**config.mk**
```make
export PLATFORM = ihp-sg13g2
export DESIGN_NAME = btn_conditioner_flat
export DESIGN_NICKNAME = d
export VERILOG_FILES = /design/src/rtl/btn_cond_pkg.sv /design/src/rtl/btn_if.sv /design/src/rtl/btn_channel.sv /design/src/rtl/btn_conditioner.sv /design/src/flat_wrapper.sv
export SDC_FILE = /design/constraint.sdc
export NUM_CORES = 1
export LEC_CHECK = 0
export ABC_CLOCK_PERIOD_IN_PS = 1900
export BUFFER_PORTS_ARGS = -buffer_cell sg13g2_buf_4
export CAP_MARGIN = 20
export CORE_MARGIN = 22
export CORE_UTILIZATION = 45
export DETAILED_ROUTE_END_ITERATION = 10
export GPL_TIMING_DRIVEN = 0
export HOLD_SLACK_MARGIN = 0.12
export PLACE_DENSITY = 0.62
export SETUP_SLACK_MARGIN = 0.2
export SLEW_MARGIN = 20
export SYNTH_ARGS = -nofsm -noshare
export SYNTH_HDL_FRONTEND = slang
export SYNTH_SLANG_ARGS = --single-unit
export TNS_END_PERCENT = 50
```
**constraint.sdc**
```tcl
create_clock -name clk_100mhz -period 1.9 [get_ports clk_100mhz]
set_input_delay 0.475 -clock clk_100mhz [delete_from_list [all_inputs] [get_ports clk_100mhz]]
set_output_delay 0.475 -clock clk_100mhz [all_outputs]
set_load 0.05 [all_outputs]
```
**src/rtl/btn_cond_pkg.sv**
```systemverilog
// Shared types for the push-button conditioner:
// per-channel state encoding and counter sizing.
package btn_cond_pkg;

  typedef enum logic [2:0] {
    IDLE,
    DEB_PRESS,
    HELD,
    REPEATING,
    DEB_RELEASE
  } btn_state_e;

  function automatic int cnt_width(
    input int unsigned a,
    input int unsigned b,
    input int unsigned c
  );
    int unsigned m;
    m = a;
    if (b > m) m = b;
    if (c > m) m = c;
    return $clog2(m + 1);
  endfunction

endpackage

```
**src/rtl/btn_if.sv**
```systemverilog
// Raw pins in, conditioned levels and strobes out.
// master = conditioner side, slave = consumer side.
interface btn_if #(
  parameter int unsigned N_CH = 4
);
  logic [N_CH-1:0] btn_raw;
  logic [N_CH-1:0] btn_level;
  logic [N_CH-1:0] btn_press;
  logic [N_CH-1:0] btn_release;
  logic [N_CH-1:0] btn_repeat;
  logic [N_CH-1:0] btn_act;

  modport master (
    input  btn_raw,
    output btn_level,
    output btn_press,
    output btn_release,
    output btn_repeat,
    output btn_act
  );

  modport slave (
    output btn_raw,
    input  btn_level,
    input  btn_press,
    input  btn_release,
    input  btn_repeat,
    input  btn_act
  );
endinterface

```
**src/rtl/btn_channel.sv**
```systemverilog
// One button: 2-flop sync, debounce FSM, auto-repeat.
// All outputs registered.
module btn_channel
  import btn_cond_pkg::*;
#(
  parameter int unsigned DEBOUNCE_CYCLES = 50000,
  parameter int unsigned REPEAT_DELAY    = 50000000,
  parameter int unsigned REPEAT_PERIOD   = 10000000,
  parameter bit          REPEAT_EN       = 1'b1,
  parameter bit          ACTIVE_LOW      = 1'b0
) (
  input  logic clk,
  input  logic rst,
  input  logic raw,
  output logic level,
  output logic press_stb,
  output logic release_stb,
  output logic repeat_stb,
  output logic act_stb
);

  localparam int CW = cnt_width(
    DEBOUNCE_CYCLES, REPEAT_DELAY, REPEAT_PERIOD);
  localparam logic [CW-1:0] DEB_LAST =
    CW'(DEBOUNCE_CYCLES - 1);
  localparam logic [CW-1:0] RD_LAST =
    CW'(REPEAT_DELAY - 1);
  localparam logic [CW-1:0] RP_LAST =
    CW'(REPEAT_PERIOD - 1);

  btn_state_e    state;
  logic          s1;
  logic          s2;
  logic          rep_mode;
  logic [CW-1:0] dcnt;
  logic [CW-1:0] rcnt;
  logic [CW-1:0] rcnt_inc;
  logic          pressed;
  logic          hit;

  assign pressed  = s2 ^ ACTIVE_LOW;
  assign rcnt_inc = (rcnt == '1) ? rcnt : rcnt + 1'b1;
  assign hit      = REPEAT_EN &&
    (rcnt == (rep_mode ? RP_LAST : RD_LAST));

  always_ff @(posedge clk) begin
    if (rst) begin
      s1          <= ACTIVE_LOW;
      s2          <= ACTIVE_LOW;
      state       <= IDLE;
      rep_mode    <= 1'b0;
      dcnt        <= '0;
      rcnt        <= '0;
      level       <= 1'b0;
      press_stb   <= 1'b0;
      release_stb <= 1'b0;
      repeat_stb  <= 1'b0;
      act_stb     <= 1'b0;
    end else begin
      s1          <= raw;
      s2          <= s1;
      press_stb   <= 1'b0;
      release_stb <= 1'b0;
      repeat_stb  <= 1'b0;
      act_stb     <= 1'b0;
      unique case (state)
        IDLE: begin
          if (pressed) begin
            state <= DEB_PRESS;
            dcnt  <= CW'(1);
          end
        end
        DEB_PRESS: begin
          if (!pressed) begin
            state <= IDLE;
            dcnt  <= '0;
          end else if (dcnt == DEB_LAST) begin
            state     <= HELD;
            level     <= 1'b1;
            press_stb <= 1'b1;
            act_stb   <= 1'b1;
            rep_mode  <= 1'b0;
            rcnt      <= '0;
            dcnt      <= '0;
          end else begin
            dcnt <= dcnt + 1'b1;
          end
        end
        HELD, REPEATING, DEB_RELEASE: begin
          // a bounce back to pressed resumes the held
          // state and its repeat timing in the same edge
          if (pressed) begin
            dcnt <= '0;
            if (hit) begin
              state      <= REPEATING;
              rep_mode   <= 1'b1;
              repeat_stb <= 1'b1;
              act_stb    <= 1'b1;
              rcnt       <= '0;
            end else begin
              state <= rep_mode ? REPEATING : HELD;
              rcnt  <= rcnt_inc;
            end
          end else if (state != DEB_RELEASE) begin
            state <= DEB_RELEASE;
            dcnt  <= CW'(1);
          end else if (dcnt == DEB_LAST) begin
            state       <= IDLE;
            level       <= 1'b0;
            release_stb <= 1'b1;
            dcnt        <= '0;
          end else begin
            dcnt <= dcnt + 1'b1;
          end
        end
        default: state <= IDLE;
      endcase
    end
  end

endmodule

```
**src/rtl/btn_conditioner.sv**
```systemverilog
// N-channel push-button front end: one independent
// btn_channel per pin, outputs concatenated.
module btn_conditioner
  import btn_cond_pkg::*;
#(
  parameter int unsigned     N_CH            = 4,
  parameter int unsigned     DEBOUNCE_CYCLES = 50000,
  parameter int unsigned     REPEAT_DELAY    = 50000000,
  parameter int unsigned     REPEAT_PERIOD   = 10000000,
  parameter logic [N_CH-1:0] REPEAT_EN  = {N_CH{1'b1}},
  parameter logic [N_CH-1:0] ACTIVE_LOW = {N_CH{1'b0}}
) (
  input logic   clk_100mhz,
  input logic   rst_btn,
  btn_if.master btns
);

  logic [N_CH-1:0] level;
  logic [N_CH-1:0] press;
  logic [N_CH-1:0] rls;
  logic [N_CH-1:0] rpt;
  logic [N_CH-1:0] act;

  for (genvar i = 0; i < N_CH; i++) begin : g_ch
    btn_channel #(
      .DEBOUNCE_CYCLES (DEBOUNCE_CYCLES),
      .REPEAT_DELAY    (REPEAT_DELAY),
      .REPEAT_PERIOD   (REPEAT_PERIOD),
      .REPEAT_EN       (REPEAT_EN[i]),
      .ACTIVE_LOW      (ACTIVE_LOW[i])
    ) u_ch (
      .clk         (clk_100mhz),
      .rst         (rst_btn),
      .raw         (btns.btn_raw[i]),
      .level       (level[i]),
      .press_stb   (press[i]),
      .release_stb (rls[i]),
      .repeat_stb  (rpt[i]),
      .act_stb     (act[i])
    );
  end

  assign btns.btn_level   = level;
  assign btns.btn_press   = press;
  assign btns.btn_release = rls;
  assign btns.btn_repeat  = rpt;
  assign btns.btn_act     = act;

endmodule

```
**src/flat_wrapper.sv**
```systemverilog
// flat-port wrapper written by rule: the top's interface ports become plain ports
module btn_conditioner_flat import btn_cond_pkg::*;
#(
  parameter int unsigned     N_CH            = 4,
  parameter int unsigned     DEBOUNCE_CYCLES = 50000,
  parameter int unsigned     REPEAT_DELAY    = 50000000,
  parameter int unsigned     REPEAT_PERIOD   = 10000000,
  parameter logic [N_CH-1:0] REPEAT_EN  = {N_CH{1'b1}},
  parameter logic [N_CH-1:0] ACTIVE_LOW = {N_CH{1'b0}}
)
  (clk_100mhz, rst_btn, btns_btn_raw, btns_btn_level, btns_btn_press, btns_btn_release, btns_btn_repeat, btns_btn_act);
  btn_if #(.N_CH(N_CH)) btns_i ();
  input logic clk_100mhz;
  input logic rst_btn;
  input wire logic [$bits(btns_i.btn_raw)-1:0] btns_btn_raw;
  output wire logic [$bits(btns_i.btn_level)-1:0] btns_btn_level;
  output wire logic [$bits(btns_i.btn_press)-1:0] btns_btn_press;
  output wire logic [$bits(btns_i.btn_release)-1:0] btns_btn_release;
  output wire logic [$bits(btns_i.btn_repeat)-1:0] btns_btn_repeat;
  output wire logic [$bits(btns_i.btn_act)-1:0] btns_btn_act;
  assign btns_i.btn_raw = btns_btn_raw;
  assign btns_btn_level = btns_i.btn_level;
  assign btns_btn_press = btns_i.btn_press;
  assign btns_btn_release = btns_i.btn_release;
  assign btns_btn_repeat = btns_i.btn_repeat;
  assign btns_btn_act = btns_i.btn_act;
  btn_conditioner #(.N_CH(N_CH), .DEBOUNCE_CYCLES(DEBOUNCE_CYCLES), .REPEAT_DELAY(REPEAT_DELAY), .REPEAT_PERIOD(REPEAT_PERIOD), .REPEAT_EN(REPEAT_EN), .ACTIVE_LOW(ACTIVE_LOW)) u_core (.clk_100mhz(clk_100mhz), .rst_btn(rst_btn), .btns(btns_i));
endmodule
```
* Yosys cells after proc, flatten, opt, wreduce, memory -nomap -nowiden
Cells that the tools add are included.
Word-level totals: register bits after elaboration 252, input port bits 6, output and inout bits 20, word-level logic and storage cells 332
Cells by class: add/subtract/negate cells 8, eq/ne operators 76, mux-type cells 148, bitwise operators 8, reductions and logical operators 48
Operator list (count):
- $mux 26 | 44
- $pmux 26 s3 | 4
- $add 26x1->26 const B | 8
- $pmux 26 s2 | 4
- $eq 26x16->1 const B | 4
- $eq 26x26->1 | 4
- $eq 26x26->1 const B | 4
- $mux 3 | 24
- $ne 2x2->1 const B | 32
- $mux 1 | 56
- $reduce_and 5->1 | 8
- $ne 3x3->1 const B | 12
- $pmux 3 s3 | 4
- $eq 3x2->1 const B | 8
- $pmux 1 s2 | 12
- $reduce_and 6->1 | 4
- $ne 4x4->1 const B | 4
- $reduce_or 2->1 | 8
- $reduce_or 4->1 | 4
- $eq 3x1->1 const B | 4
- $eq 3x3->1 const B | 4
- $logic_not 3->1 | 4
- $reduce_and 3->1 | 4
- $reduce_bool 3->1 | 4
- 4 further kinds | 20

* Depth between registers and ports, before layout
Gate-level depths: netlist of the first run.
word-level depth 5, gate-level depth with buffers 13, depth with buffers taken out 7

* By module
From an unflattened synthesis of the first run, not the netlist that was laid out.
Second synthesis, totals: cell total of the unflattened synthesis 1816, area, all modules 27485.5 sq um
By module, submodules not included:
- btn_channel (u_core.g_ch[2].u_ch) | instances 1, cells an instance 503, area an instance 7281.0 sq um, seq. area each 3086.3 sq um
- btn_channel (u_core.g_ch[1].u_ch) | instances 1, cells an instance 458, area an instance 6910.9 sq um, seq. area each 3086.3 sq um
- btn_channel (u_core.g_ch[0].u_ch) | instances 1, cells an instance 443, area an instance 6783.7 sq um, seq. area each 3086.3 sq um
- btn_channel (u_core.g_ch[3].u_ch) | instances 1, cells an instance 412, area an instance 6509.9 sq um, seq. area each 3086.3 sq um

* Worst setup path before layout of the first run
Ideal clock, no wire load.
kind register to register, from register u_core.g_ch[2].u_ch.dcnt[1], to register u_core.g_ch[2].u_ch.dcnt[25], setup time 125 ps, data arrival time 1525 ps, data required time 1775 ps, setup slack 251 ps, stages on the path, launching flop included 12, buffers on the path 4, period minus slack after synthesis 1649 ps, cells stage by stage dfrbpq_1 -> buf_8 -> and4_1 -> buf_8 -> and4_1 -> buf_8 -> nand4_1 -> buf_4 -> nor4_2 -> nand4_1 -> or3_1 -> a21oi_2
Between the ends: longest elaborated chain between the ends 5, elaborated cells between the ends (all ways) 7, those cells by class add/sub (1); eq/ne (1); mux (5)
Ends and longest elaborated chain:
- from (decl) | RTL line btn_channel.sv:35 | logic [CW-1:0] dcnt;
- from (signal assigned) | RTL line btn_channel.sv:86 | dcnt <= dcnt + 1'b1;
- from (signal assigned) | RTL line btn_channel.sv:113 | dcnt <= dcnt + 1'b1;
- $add 26x1->26 / $eq 26x16->1 (equally long branches)
- $mux 26 * | RTL line btn_channel.sv:77, btn_channel.sv:107
- $mux 26 | RTL line btn_channel.sv:104 | end else if (state != DEB_RELEASE) begin
- $mux 26 | RTL line btn_channel.sv:92 | if (pressed) begin
- $pmux 26 s3 * | RTL line btn_channel.sv:66 | unique case (state)
Every way passes the cells marked *; elsewhere a longest branch is shown, timed or not. A chain may end at the register's enable or synchronous reset.

* Worst setup path after layout of the first run
from register u_core.g_ch[1].u_ch.dcnt[0], to register u_core.g_ch[1].u_ch.rcnt[1]
Between the ends: longest elaborated chain between the ends 3
Ends and longest elaborated chain:
- from (decl) | RTL line btn_channel.sv:35
- from (signal assigned) | RTL line btn_channel.sv:86
- from (signal assigned) | RTL line btn_channel.sv:113
- $eq 26x16->1 | RTL line btn_channel.sv:77 | end else if (dcnt == DEB_LAST) begin
- $ne 2x2->1 (no line)
- $reduce_and 5->1 (no line)
- to (signal assigned) | RTL line btn_channel.sv:102 | rcnt <= rcnt_inc;
- to (decl) | RTL line btn_channel.sv:36 | logic [CW-1:0] rcnt;
Every way passes these cells.

==> results of run 1 <==
## power breakdown
group          total (uW)  switching (uW)  internal [uW]
registers            7210            3.70           7210
logic                 324             224            100
clock network        4380            1580           2800
total               11900            1810          10100
## worst max path at each step
stage,start,endpoint,slack (ns)
after global routing,u_core.g_ch[2].u_ch.rcnt[0],u_core.g_ch[2].u_ch.rcnt[14],0.06
after global placement,rst_btn,u_core.g_ch[2].u_ch.repeat_stb,-0.54
after floorplan,u_core.g_ch[2].u_ch.dcnt[1],u_core.g_ch[2].u_ch.dcnt[25],0.25
after CTS,u_core.g_ch[0].u_ch.dcnt[0],u_core.g_ch[0].u_ch.dcnt[25],0.15
final,u_core.g_ch[1].u_ch.dcnt[0],u_core.g_ch[1].u_ch.rcnt[1],0.16
after detailed placement,rst_btn,u_core.g_ch[2].u_ch.repeat_stb,-0.86
## per-layer routing
metal,wire length (um),global-route usage [%],share of wire (%),up-vias
Metal1,-,-,-,7343
Metal4,2567,0.4796,4.7,2
Metal2,27990,19.46,52,6057
Metal5,1,0,0.0018,-
Metal3,23500,12.99,43,391
## cell type report
class	instances	area [um2]
fill	3410	26510
clock inverter	1	10.89
sequential	252	12350
buffer	315	2999
tie	252	1829
multi-input combinational	1263	12710
clock buffer	41	1664
inverter	76	419.1
timing repair buffer	217	2480
## cells in the final DEF, fill, tap and decap left out, types with 73 or more instances in the layout
cell      count
buf_1       312
tiehi       252
nand3_1      79
dfrbpq_1    250
o21ai_1     140
inv_1        73
buf_2       117
a21oi_1     125
nand2_1     118
nand4_1      82
nor2_1      184
## cells by family after synthesis
family / Yosys count
AND/OR/NAND/NOR: 847
buffers and inverters: 391
AO/OA/AOI/OAI: 323
flip-flops: 252
XOR/XNOR: 89
multiplexers: 4
other: 1
## repair_timing
action,4_1_cts,5_1_grt
gates resized for setup,104,131
setup buffers,40,87
setup endpoints to repair,181,169
pin swaps,28,97
## Yosys cell counts, types with 5 or more instances
library cell  count  area, um2
and4_1           27      391.9
nand4_1          82      892.7
nor4_2            5      108.9
a22oi_1          16      173.6
inv_1            76      413.7
buf_2            73      662.3
or2_1            27      244.9
nand3b_1         15      190.5
nand2_1         126      914.5
a21o_1           17      215.9
xnor2_1          37      537.1
a221oi_1         16      232.2
buf_8             7      165.1
a21oi_1         133       1207
nand3_1          79      716.7
nor3_1           54      489.9
o21ai_1         140       1270
dfrbpq_1        252      12350
and3_1           28      355.6
nor4_1           43      468.1
and2_1           67      607.8
or4_1            22      319.3
nor2_1          192       1393
buf_1           223       1618
nor2b_1          34      308.4
nand2b_1         24      217.7
or3_1            17      215.9
xor2_1           52      754.8
buf_4            12      174.2
## registers in the layout, summed over array words and instances (netlist names)
name,cells
u_core.g_ch.u_ch.act_stb,4
u_core.g_ch.u_ch.dcnt,104
u_core.g_ch.u_ch.level,4
u_core.g_ch.u_ch.press_stb,4
u_core.g_ch.u_ch.pressed,4
u_core.g_ch.u_ch.rcnt,104
u_core.g_ch.u_ch.release_stb,4
u_core.g_ch.u_ch.rep_mode,4
u_core.g_ch.u_ch.repeat_stb,4
u_core.g_ch.u_ch.s1,4
u_core.g_ch.u_ch.state,12
## through the flow
stage               worst slack, ns  hold WS [ns]  TNS [ns]
finish                       0.1634        0.2567         0
global route                0.05510        0.2652         0
CTS                          0.1530        0.2579         0
detailed placement          -0.8591        0.2515    -67.29
global placement            -0.5385        0.2514    -28.46
floorplan                    0.2507        0.2464         0
==> impl_metrics.csv, run 1 <==
group,metric,value,unit
sta,slew_headroom,84.90,%
setup_path,ff2ff_path_depth,13,
drt,via_per_inst,5.707,
run_status,outcome,"complete, no violations",
clock_tree,cts_hold_buf,0,
setup_path,reg2reg_slack,0.16,ns
sta,tightest_slew,0.3785,ns
synthesis,syn_area,0.02778,mm2
setup_path,r2r-end,"u_core.g_ch[1].u_ch.rcnt[1]",
clock_tree,clk_pin_slew,0.03,ns
clock_tree,clk_latency,0.30,ns
min_path,min_from,"u_core.g_ch[2].u_ch.s1",
die,die_x,292.4,um
die,fp.coreArea,0.06097,mm2
power_and_ir_drop,leakagePower,1.835,uW
global_routing,grt_usage,8.052,%
setup_path,critical_path.top_delay_family,"simple AND/OR/NAND/NOR gates",
cells_and_area,fin_cells,2417,
sta,hold_viol,0,
clock_tree,cts-root-to-sink-buffers,3,
synthesis,ys_warn_count,1,
clock_tree,cts_tree,"built",
synthesis,syn_inst,1907,
cells_and_area,stdcell_area,0.03446,mm2
clock_tree,cts_buffers,41,
drt,antenna_left,0,
sta,fanout_violations,0,
synthesis,synth_comb_area_leader,"simple AND/OR/NAND/NOR gates",
power_and_ir_drop,p_total,11920,uW
sta,fmax,575.8,MHz
power_and_ir_drop,ir_drop,0.01900,V
die,die_area,0.08552,mm2
drt,wl_per_cell,22.37,um
synthesis,synthMuxAreaShare,0.2613,%
synthesis,synth_compound_area_share,11.21,%
drt,drt-pass1-iter-count,4,
setup_path,crit_chain,"buf_8 -> and4_1 -> buf_8 -> nand4_1 -> nor4_2 -> nand3_1 -> buf_2 -> and2_1 -> buf_8 -> buf_8 -> buf_16 -> o21ai_1 -> a21oi_1",
cells_and_area,syn2layout_area_growth,24.06,%
setup_path,cp.depth,13,
setup_path,start_kind,"register",
global_routing,antenna_found_initial,0,
die,io_pins,26,
cells_and_area,drive_gt1_share,13.45,%
sta,finalClockSkew,0.01157,ns
setup_path,slowest_delay,0.19,ns
cells_and_area,diodes,0,
synthesis,synth-seq-cells,252,
placement,place_inst,2248,
drt,vias,13790,
synthesis,synthXorXnorAreaFrac,4.651,%
run,maxCapViolCount,0,
sta,slew_viol_final,0,
placement,numPortBuffers,24,
drt,drt_iter0_drc,759,
synthesis,synthSimpleGateAreaFrac,28.49,%
synthesis,avgSynthCellArea,14.57,um2
synthesis,dominantRegCellSynth,"dfrbpq_1",
placement,placement.cell_area,0.03043,mm2
sta,layout_min_cycle_time,1.737,ns
setup_path,worst-path-buf-inv,6,
setup_path,critPathCaptureType,"register",
die,tap_cells,0,
die,die_h,292.4,um
min_path,hold_path_depth,1,
global_routing,grt_pass1_wl,84.71,mm
setup_path,r2r-start,"u_core.g_ch[1].u_ch.dcnt[0]",
die,rows,65,
synthesis,synth_cell_types,34,
setup_path,critPathKind,"reg2reg",
setup_path,cpMostUsedCell,"buf_8",
setup_path,worstPathMaxFanout,8,
synthesis,seq_area_frac_synth,44.45,%
sta,rsz0062_at_grt,"yes",
drt,routed_wl,54.06,mm
global_routing,grt_start_max_net_pins,9,
sta,finalCritPeriodShare,91.40,%
min_path,hold_path.class,"reg2reg",
cells_and_area,final_util,56.52,%
clock_tree,htreeDepth,3,
min_path,worst_hold_path.endpoint,"u_core.g_ch[2].u_ch.pressed",
setup_path,worstPathRequired,2.06,ns
cells_and_area,fin_nets,2424,
setup_path,cp.arrival,1.90,ns
clock_tree,cts_root_buf,"buf_8",
power_and_ir_drop,power_density,345.8,mW/mm2
setup_path,cp_slowest_cell,"dfrbpq_1",
global_routing,overflow,0,
global_routing,grt_pass1_vias,13510,
clock_tree,cts.sink_count,252,
sta,finalSetupViolCount,0,
drt,drc,0,
placement,dpl.hpwl,38.86,mm
placement,place.gp.congestion,0.4694,
die,start_util,45.56,%
(Power assumes the default switching activity.)
==> run 2, diff against run 1 <==
- ABC_CLOCK_PERIOD_IN_PS: 1900 -> 1800
- clock period: 1.9 -> 1.8 ns (I/O delays scaled with it)
==> run 2 against run 1 <==
  * Routed wire length is 1.3% higher
  * Power grew 5.6%
  * Sequential share of layout area shrank 0.97 points
  * Via count up 1.9%
  * Clock skew fell by 0.0014 ns
  * Non-clock buffer count increased by 43
  * Critical path depth grew 1
  * Register-to-register slack worse by 0.11 ns
  * Clock power rose by 5.3%
  * First-iteration DRC count grew 0.79%
==> impl_metrics.csv, run 2 (same netlist as run 1, synthesis figures left out) <==
group,metric,value,unit
placement,place_inst,2248,
die,die_area,0.08552,mm2
drt,vias,14050,
global_routing,antenna_found_initial,0,
global_routing,grt_pass1_vias,13710,
setup_path,start_kind,"register",
drt,routed_wl,54.79,mm
cells_and_area,diodes,0,
cells_and_area,seq_area,0.01235,mm2
sta,slew_headroom,86.41,%
die,die_x,292.4,um
setup_path,critPathCaptureType,"register",
sta,layout_min_cycle_time,1.745,ns
drt,via_per_inst,5.712,
sta,slew_viol_final,0,
die,rows,65,
clock_tree,clk_pin_slew,0.02,ns
sta,finalCritPeriodShare,96.96,%
cells_and_area,drive_gt1_share,16.26,%
clock_tree,htreeDepth,3,
setup_path,critPathKind,"reg2reg",
drt,wl_per_cell,22.27,um
die,fp.coreArea,0.06097,mm2
sta,fmax,573.0,MHz
global_routing,grt_pass1_wl,85.41,mm
placement,numPortBuffers,24,
global_routing,grt_usage,8.166,%
clock_tree,cts_root_buf,"buf_8",
drt,drt-pass1-iter-count,5,
min_path,hold_path.class,"reg2reg",
cells_and_area,fin_cells,2460,
sta,tightest_slew,0.3406,ns
setup_path,critical_path.top_delay_family,"simple AND/OR/NAND/NOR gates",
cells_and_area,final_util,58.10,%
setup_path,cp.arrival,1.92,ns
die,start_util,45.56,%
clock_tree,cts-root-to-sink-buffers,3,
die,die_h,292.4,um
setup_path,crit_chain,"buf_2 -> or4_1 -> nor4_2 -> buf_1 -> buf_1 -> buf_1 -> buf_1 -> buf_1 -> and2_1 -> buf_8 -> o21ai_1 -> a21oi_1 -> nor3_2 -> nor2b_1",
power_and_ir_drop,leakagePower,1.808,uW
clock_tree,cts_tree,"built",
setup_path,slowest_delay,0.24,ns
run,maxCapViolCount,0,
global_routing,grt_start_max_net_pins,9,
die,io_pins,26,
power_and_ir_drop,p_total,12590,uW
drt,drt_iter0_drc,765,
cells_and_area,fillCellCount,3301,
cells_and_area,fin_nets,2467,
cells_and_area,layout_common_cells,"buf_1 (314), tiehi (252), dfrbpq_1 (249), nor2_1 (174), o21ai_1 (140)",
sta,hold_viol,0,
sta,rsz0062_at_grt,"yes",
run_status,outcome,"complete, no violations",
setup_path,worstPathRequired,1.98,ns
setup_path,worst-path-buf-inv,7,
clock_tree,clk_latency,0.30,ns
cells_and_area,multiInputGateArea,0.01288,mm2
cells_and_area,stdcell_area,0.03542,mm2
cells_and_area,reg_top3,"u_core.g_ch.u_ch.dcnt: 104 flops, u_core.g_ch.u_ch.rcnt: 104 flops, u_core.g_ch.u_ch.state: 12 flops",
drt,antenna_left,0,
sta,finalClockSkew,0.01014,ns
sta,fanout_violations,0,
placement,dpl.hpwl,38.50,mm
setup_path,worstPathMaxFanout,6,
sta,finalSetupViolCount,0,
setup_path,cpMostUsedCell,"buf_1",
drt,drc,0,
placement,place.gp.congestion,0.4699,
clock_tree,cts.sink_count,252,
cells_and_area,final_common_cell,"buf_1",
cells_and_area,syn2layout_area_growth,27.53,%
setup_path,cp_slowest_cell,"nor4_2",
clock_tree,cts_hold_buf,0,
power_and_ir_drop,ir_drop,0.007281,V
global_routing,overflow,0,
clock_tree,cts_buffers,41,
die,tap_cells,0,
placement,placement.cell_area,0.03043,mm2
power_and_ir_drop,power_density,355.3,mW/mm2
-- run 2: final timing paths --
check	from	endpoint	slack, ns	cells after the start
max reg2reg	u_core.g_ch[0].u_ch.dcnt[16]	u_core.g_ch[0].u_ch.dcnt[6]	0.05	14
min reg2reg	u_core.g_ch[1].u_ch.s1	u_core.g_ch[1].u_ch.pressed	0.26	1
min	u_core.g_ch[1].u_ch.s1	u_core.g_ch[1].u_ch.pressed	0.26	1
max	u_core.g_ch[0].u_ch.dcnt[16]	u_core.g_ch[0].u_ch.dcnt[6]	0.05	14
-- run 2: routing by layer --
layer	vias up	wire [um]	GRT usage, %
Metal4	4	2544	0.2272
Metal2	6203	28630	20.11
Metal3	414	23580	13.08
Metal5	-	30	0
Metal1	7430	-	-
-- run 2: repair_timing --
item                       CTS  global route
pin swaps                   85           121
setup buffers               96            74
gates cloned                 0             0
setup endpoints to repair  202           203
resized for setup          184           157
-- run 2: stage by stage --
step,setup TNS [ns],worst slack (ns),hold WS (ns)
2_1_floorplan,0,0.1649,0.2464
3_3_place_gp,-38.62,-0.6101,0.2513
3_5_place_dp,-95.30,-1.038,0.2520
4_1_cts,0,0.07093,0.2630
5_1_grt,-0.03793,-0.01511,0.2708
6_report,0,0.05467,0.2579
-- run 2: report_power, final --
part           total (uW)  internal, uW  switching (uW)
Clock                4610          2950            1660
Combinational         362           122             240
Sequential           7610          7610            4.46
Total               12600         10700            1900
-- run 2: cell type report --
class / instances / share of cell area (%)
multi-input combinational: 1263 / 36.36
clock inverter: 1 / 0.03073
inverter: 76 / 1.193
buffer: 315 / 8.994
clock buffer: 41 / 4.697
timing repair buffer: 260 / 8.702
sequential: 252 / 34.86
tie: 252 / 5.163
